[src/rtl/mips_cpu_instruction_queue.sv]
// Instruction prefetch queue between instruction memory and decode: circular buffer of {pc, instr}.
// Optional 0-cycle bypass of an empty queue when MIPS_CPU_IQ_BYPASS_EN is defined.
module mips_cpu_instruction_queue #(
  parameter int unsigned DEPTH = 4,
  parameter int unsigned PC_W  = 32,
  localparam int unsigned CNT_W = $clog2(DEPTH + 1)
) (
  input  logic             clk,
  input  logic             rst_n,
  input  logic             flush,
  input  logic             in_valid,
  output logic             in_ready,
  input  logic [31:0]      in_instr,
  input  logic [PC_W-1:0]  in_pc,
  output logic             out_valid,
  input  logic             out_ready,
  output logic [31:0]      out_instr,
  output logic [PC_W-1:0]  out_pc,
  output logic [5:0]       control_input,
  output logic [4:0]       source_1,
  output logic [4:0]       source_2,
  output logic [4:0]       dest,
  output logic [4:0]       shamt,
  output logic [5:0]       funct,
  output logic [15:0]      immediate,
  output logic [25:0]      jmp_address,
  output logic [CNT_W-1:0] count
);

  localparam int unsigned PTR_W = $clog2(DEPTH);
  localparam int unsigned ENT_W = PC_W + 32;

  logic [ENT_W-1:0] mem [DEPTH];
  logic [PTR_W-1:0] wr_ptr;
  logic [PTR_W-1:0] rd_ptr;
  logic             empty;
  logic             full;
  logic             push;
  logic             pop;
  logic             bypass_take;
  logic [ENT_W-1:0] head;

  assign empty    = (count == '0);
  assign full     = (count == CNT_W'(DEPTH));
  assign in_ready = !full;

  // Head selection; an empty queue may forward the incoming word straight through
  always_comb begin
    out_valid   = !empty;
    head        = mem[rd_ptr];
    bypass_take = 1'b0;
`ifdef MIPS_CPU_IQ_BYPASS_EN
    if (empty && !flush) begin
      out_valid   = in_valid;
      head        = {in_pc, in_instr};
      bypass_take = in_valid && out_ready;
    end
`endif
  end

  // A bypassed word consumed in the same cycle never enters storage
  assign push = in_valid && in_ready && !flush && !bypass_take;
  assign pop  = out_valid && out_ready && !empty && !flush;

  // Invalid head is presented as all-zero (opcode 0 / funct 0 decodes as nop)
  assign {out_pc, out_instr} = out_valid ? head : '0;

  assign control_input = out_instr[31:26];
  assign source_1      = out_instr[25:21];
  assign source_2      = out_instr[20:16];
  assign dest          = out_instr[15:11];
  assign shamt         = out_instr[10:6];
  assign funct         = out_instr[5:0];
  assign immediate     = out_instr[15:0];
  assign jmp_address   = out_instr[25:0];

  // Storage carries no reset; validity is tracked by count
  always_ff @(posedge clk) begin
    if (push) mem[wr_ptr] <= {in_pc, in_instr};
  end

  always_ff @(posedge clk or negedge rst_n) begin
    if (!rst_n) begin
      wr_ptr <= '0;
      rd_ptr <= '0;
      count  <= '0;
    end else if (flush) begin
      wr_ptr <= '0;
      rd_ptr <= '0;
      count  <= '0;
    end else begin
      if (push) wr_ptr <= wr_ptr + PTR_W'(1);
      if (pop)  rd_ptr <= rd_ptr + PTR_W'(1);
      count <= count + CNT_W'(push) - CNT_W'(pop);
    end
  end

endmodule

[config.mk]
export PLATFORM = ihp-sg13g2
export DESIGN_NAME = mips_cpu_instruction_queue
export DESIGN_NICKNAME = d
export VERILOG_FILES = /design/src/rtl/mips_cpu_instruction_queue.sv
export SDC_FILE = /design/constraint.sdc
export NUM_CORES = 1
export LEC_CHECK = 0
export ABC_AREA = 0
export BUFFER_PORTS_ARGS = -buffer_cell sg13g2_buf_2
export CORE_MARGIN = 24
export CORE_UTILIZATION = 57
export DETAILED_ROUTE_END_ITERATION = 10
export PLACE_DENSITY = 0.82
export SYNTH_ARGS = -nofsm -noshare
export SYNTH_HDL_FRONTEND = slang
export SYNTH_SLANG_ARGS = --single-unit
[constraint.sdc]
create_clock -name clk -period 1.52 [get_ports clk]
set_input_delay 0.304 -clock clk [delete_from_list [all_inputs] [get_ports clk]]
set_output_delay 0.304 -clock clk [all_outputs]
set_load 0.01 [all_outputs]
==> key figures <==
Clock tree
  – Latest clock arrival within the worst-skew pair: 0.30 ns
  – Clock buffer depth: 3
  – Total CTS buffers: 42
  – TritonCTS clock tree: done
  – CTS Sinks: 263
  – Clock slew at reported path FFs: 0.03 ns
  – H-tree depth reported by CTS: 3
  – Hold_buf cts: 0
  – Clock root buffer master: sg13g2_buf_8

Outcome
  – Run status: completed

Critical path
  – Endpoint arrival time on the critical path: 1.20 ns
  – Crit end category: output pin
  – Reg-to-reg setup timing slack: 0.20 ns
  – Worst stage delay on the critical path: 0.24 ns
  – Endpoint required time on the critical path: 1.22 ns
  – Category of the critical setup timing path: reg -> out
  – Chain of cells forming the critical path: buf_16, buf_8, mux4_1, and2_2, buf_8
  – Critical path startpoint category: register
  – Largest fanout of any net on the critical path: 6
  – Critical path's most frequent cell: sg13g2_buf_8
  – Max stage delay cell, worst path: sg13g2_mux4_1

Synth
  – Most common flop cell mapped by yosys: sg13g2_dfrbpq_1
  – Sequential-to-total area share from yosys stat: 0.562
  – Synthesis-stage register bit count: 263
  – Synth cell types: 32
  – Synth area leaders: sg13g2_dfrbpq_1 56%, sg13g2_mux2_1 20%, sg13g2_mux4_1 11%
  – Instance count of the mapped netlist: 824
  – Largest area contributor in the netlist: sg13g2_dfrbpq_1
  – Top cell type's share of synthesized area: 0.562
  – Yosys Warn Count: 1
  – Average cell area after synthesis: 27.8 um^2
  – Cell area after synthesis: 22900 um^2

Power and ir drop
  – Total design power: 21.7 mW
  – Power density over cell area: 758 nW/um^2
  – Max rail drop VDD: 15200 uV
  – Static leakage: 939 nW

STA
  – Sum of negative setup slack: 0 ns
  – Portion of the clock cycle consumed by the worst path in the final layout: 0.989
  – Final number of hold-violating endpoints: 0
  – Minimum period implied by the final worst setup slack: 1.50 ns
  – Number of pins with negative max-slew slack in the final report: 0
  – Unrepaired setup endpoints after global routing: true
  – Fin worst setup slack: 0.0169 ns
  – Slew headroom: 0.895
  – Least-Margin Pin Slew: 0.264 ns
  – Max Clock Freq: 665 MHz
  – Number of max-fanout violations in the final report: 0
  – Largest clock skew in the final design: 0.00558 ns
  – Final-report setup violation count: 0

GRT
  – GRT Metal3 Usage: 0.138
  – Total routing resource utilization after global routing: 0.0852
  – Maximum number of pins on one net before global-route repair: 9
  – Global Route Metal2 Usage: 0.210
  – Via count of the first global-routing pass: 8034
  – Busiest metal layer after global routing: Metal2
  – Total global routing overflow: 0
  – Antenna violations before repair: 0
  – Wire length of the first global-routing pass: 60.9 mm
  – Metal4 usage: 0

Final layout
  – Share of post-route cells with drive strength above 1: 0.266
  – Relative area change from synthesis to final layout: 24.9%
  – Number of antenna cells inserted: 0
  – Final Net Count: 1377

Floorplan
  – Horizontal die dimension: 249 um
  – I/O pins: 212
  – Height of the die: 249 um
  – FP Rows: 52
  – Core Area: 39300 um^2
  – Die area: 61800 um^2
  – Starting utilization of the core area: 0.583
  – Well-tap cell count: 0

Route
  – Wire length after detailed routing: 41.0 mm
  – First-pass detailed-route iteration total: 4
  – Number of DRC violations after detailed routing: 0
  – Total via count in the routed design: 7200
  – Detailed router's first-iteration violation count: 276
  – Number of vias per cell: 5.48
  – Final antenna-violating net count: 0
  – Avg WL per Cell: 31.2 um

Placement
  – Count of buffers inserted at the top-level ports: 211
  – Global placer's final weighted congestion: 0.605
  – Detailed-placement wirelength estimate: 30.9 mm
  – Pre-CTS setup slack: 0.165 ns

Min path
  – HP Class: in -> reg

Flow run
  – # Max-Cap Violations: 0
## kinds of logic after synthesis
group,Yosys count,synth area share
other cells,1,0.000316
simple gates,93,0.0376
compound gates,10,0.00427
xor+xnor,3,0.00190
mux,321,0.310
flops,263,0.562
buf+inv,133,0.0848
## layout by cell type (no fill, tap or decap), types with 2 or more instances in the layout
cell type	count
sg13g2_nor2b_1	3
sg13g2_mux2_1	257
sg13g2_and2_2	22
sg13g2_nand2_2	3
sg13g2_o21ai_1	5
sg13g2_tiehi	256
sg13g2_dfrbpq_1	258
sg13g2_buf_1	50
sg13g2_nand2b_1	2
sg13g2_dfrbpq_2	5
sg13g2_buf_4	12
sg13g2_a21oi_1	3
sg13g2_buf_2	204
sg13g2_nand4_1	2
sg13g2_nor2_2	2
sg13g2_nor2_1	4
sg13g2_nand2_1	2
sg13g2_xor2_1	2
sg13g2_inv_1	2
sg13g2_nor3_1	3
sg13g2_and2_1	44
sg13g2_mux4_1	64
sg13g2_buf_16	46
sg13g2_buf_8	53
## critical path: cells and delay by family, from the launching register on
kind | cells | cell delay (ns)
buf+inv | 3 | 0.28
flops | 1 | 0.23
mux | 1 | 0.24
simple gates | 1 | 0.14
## cell usage after synthesis (3+ instances only)
master	number
sg13g2_a21oi_1	3
sg13g2_and2_1	66
sg13g2_buf_1	83
sg13g2_buf_16	18
sg13g2_buf_2	9
sg13g2_buf_4	8
sg13g2_buf_8	13
sg13g2_dfrbpq_1	263
sg13g2_mux2_1	257
sg13g2_mux4_1	64
sg13g2_nand2_2	3
sg13g2_nor2_1	4
sg13g2_nor2b_1	3
sg13g2_nor3_1	3
sg13g2_o21ai_1	5
## stage by stage
stage / std cells / hold WS, ns / util / instance area (um^2)
floorplan: 1079 / 0.299 / - / 24800
global route: 1314 / 0.182 / 0.728 / 28700
global placement: 1254 / 0.308 / 0.652 / 25700
finish: 1314 / 0.202 / 0.728 / 28700
detailed placement: 1254 / 0.311 / 0.652 / 25700
CTS: 1308 / 0.183 / 0.711 / 28000
## worst paths after layout
check                                       from               endpoint  cells past startpoint
max in group asynchronous                  rst_n  rd_ptr[0]$_DFFE_PN0P_                      1
min                                        flush  rd_ptr[1]$_DFFE_PN0P_                      2
max reg2reg                   count[2]$_DFF_PN0_   mem[0][59]$_DFFE_PP_                      7
min in group asynchronous                  rst_n     count[0]$_DFF_PN0_                      1
max                        rd_ptr[0]$_DFFE_PN0P_          immediate[10]                      5
min reg2reg                 mem[1][48]$_DFFE_PP_   mem[1][48]$_DFFE_PP_                      1
## sequential cells by signal, indices dropped and copies added, names as in the netlist
name,count
mem,256
count,3
rd_ptr,2
wr_ptr,2
## layout make-up
type	count	area [um^2]
Inverter	2	23.6
Clock buffer	49	2030
Fill cell	1511	10700
Clock inverter	1	5.44
Sequential cell	263	12900
Multi-Input combinational cell	427	8150
Tie cell	256	1860
Timing Repair Buffer	316	3700
## metal layers
layer	routed length [um]	vias to the layer above
Metal5	0	-
Metal3	18100	46
Metal1	-	3902
Metal4	350	0
Metal2	22500	3252
## where the power goes
group	switching [mW]	internal [mW]	total (mW)
Clock	2.07	4.24	6.31
Combinational	0.973	1.90	2.87
Sequential	0.656	11.9	12.5
Total	3.69	18.0	21.7
## repair_timing
| action | 4_1_cts | 5_1_grt |
|---|---|---|
| pin swaps | 2 | 19 |
| endpoints found under the setup margin | 139 | 133 |
| gates resized for setup | 31 | 77 |
| cloned | 0 | 0 |
| setup buffers | 4 | 6 |
(Power assumes the default switching activity.)
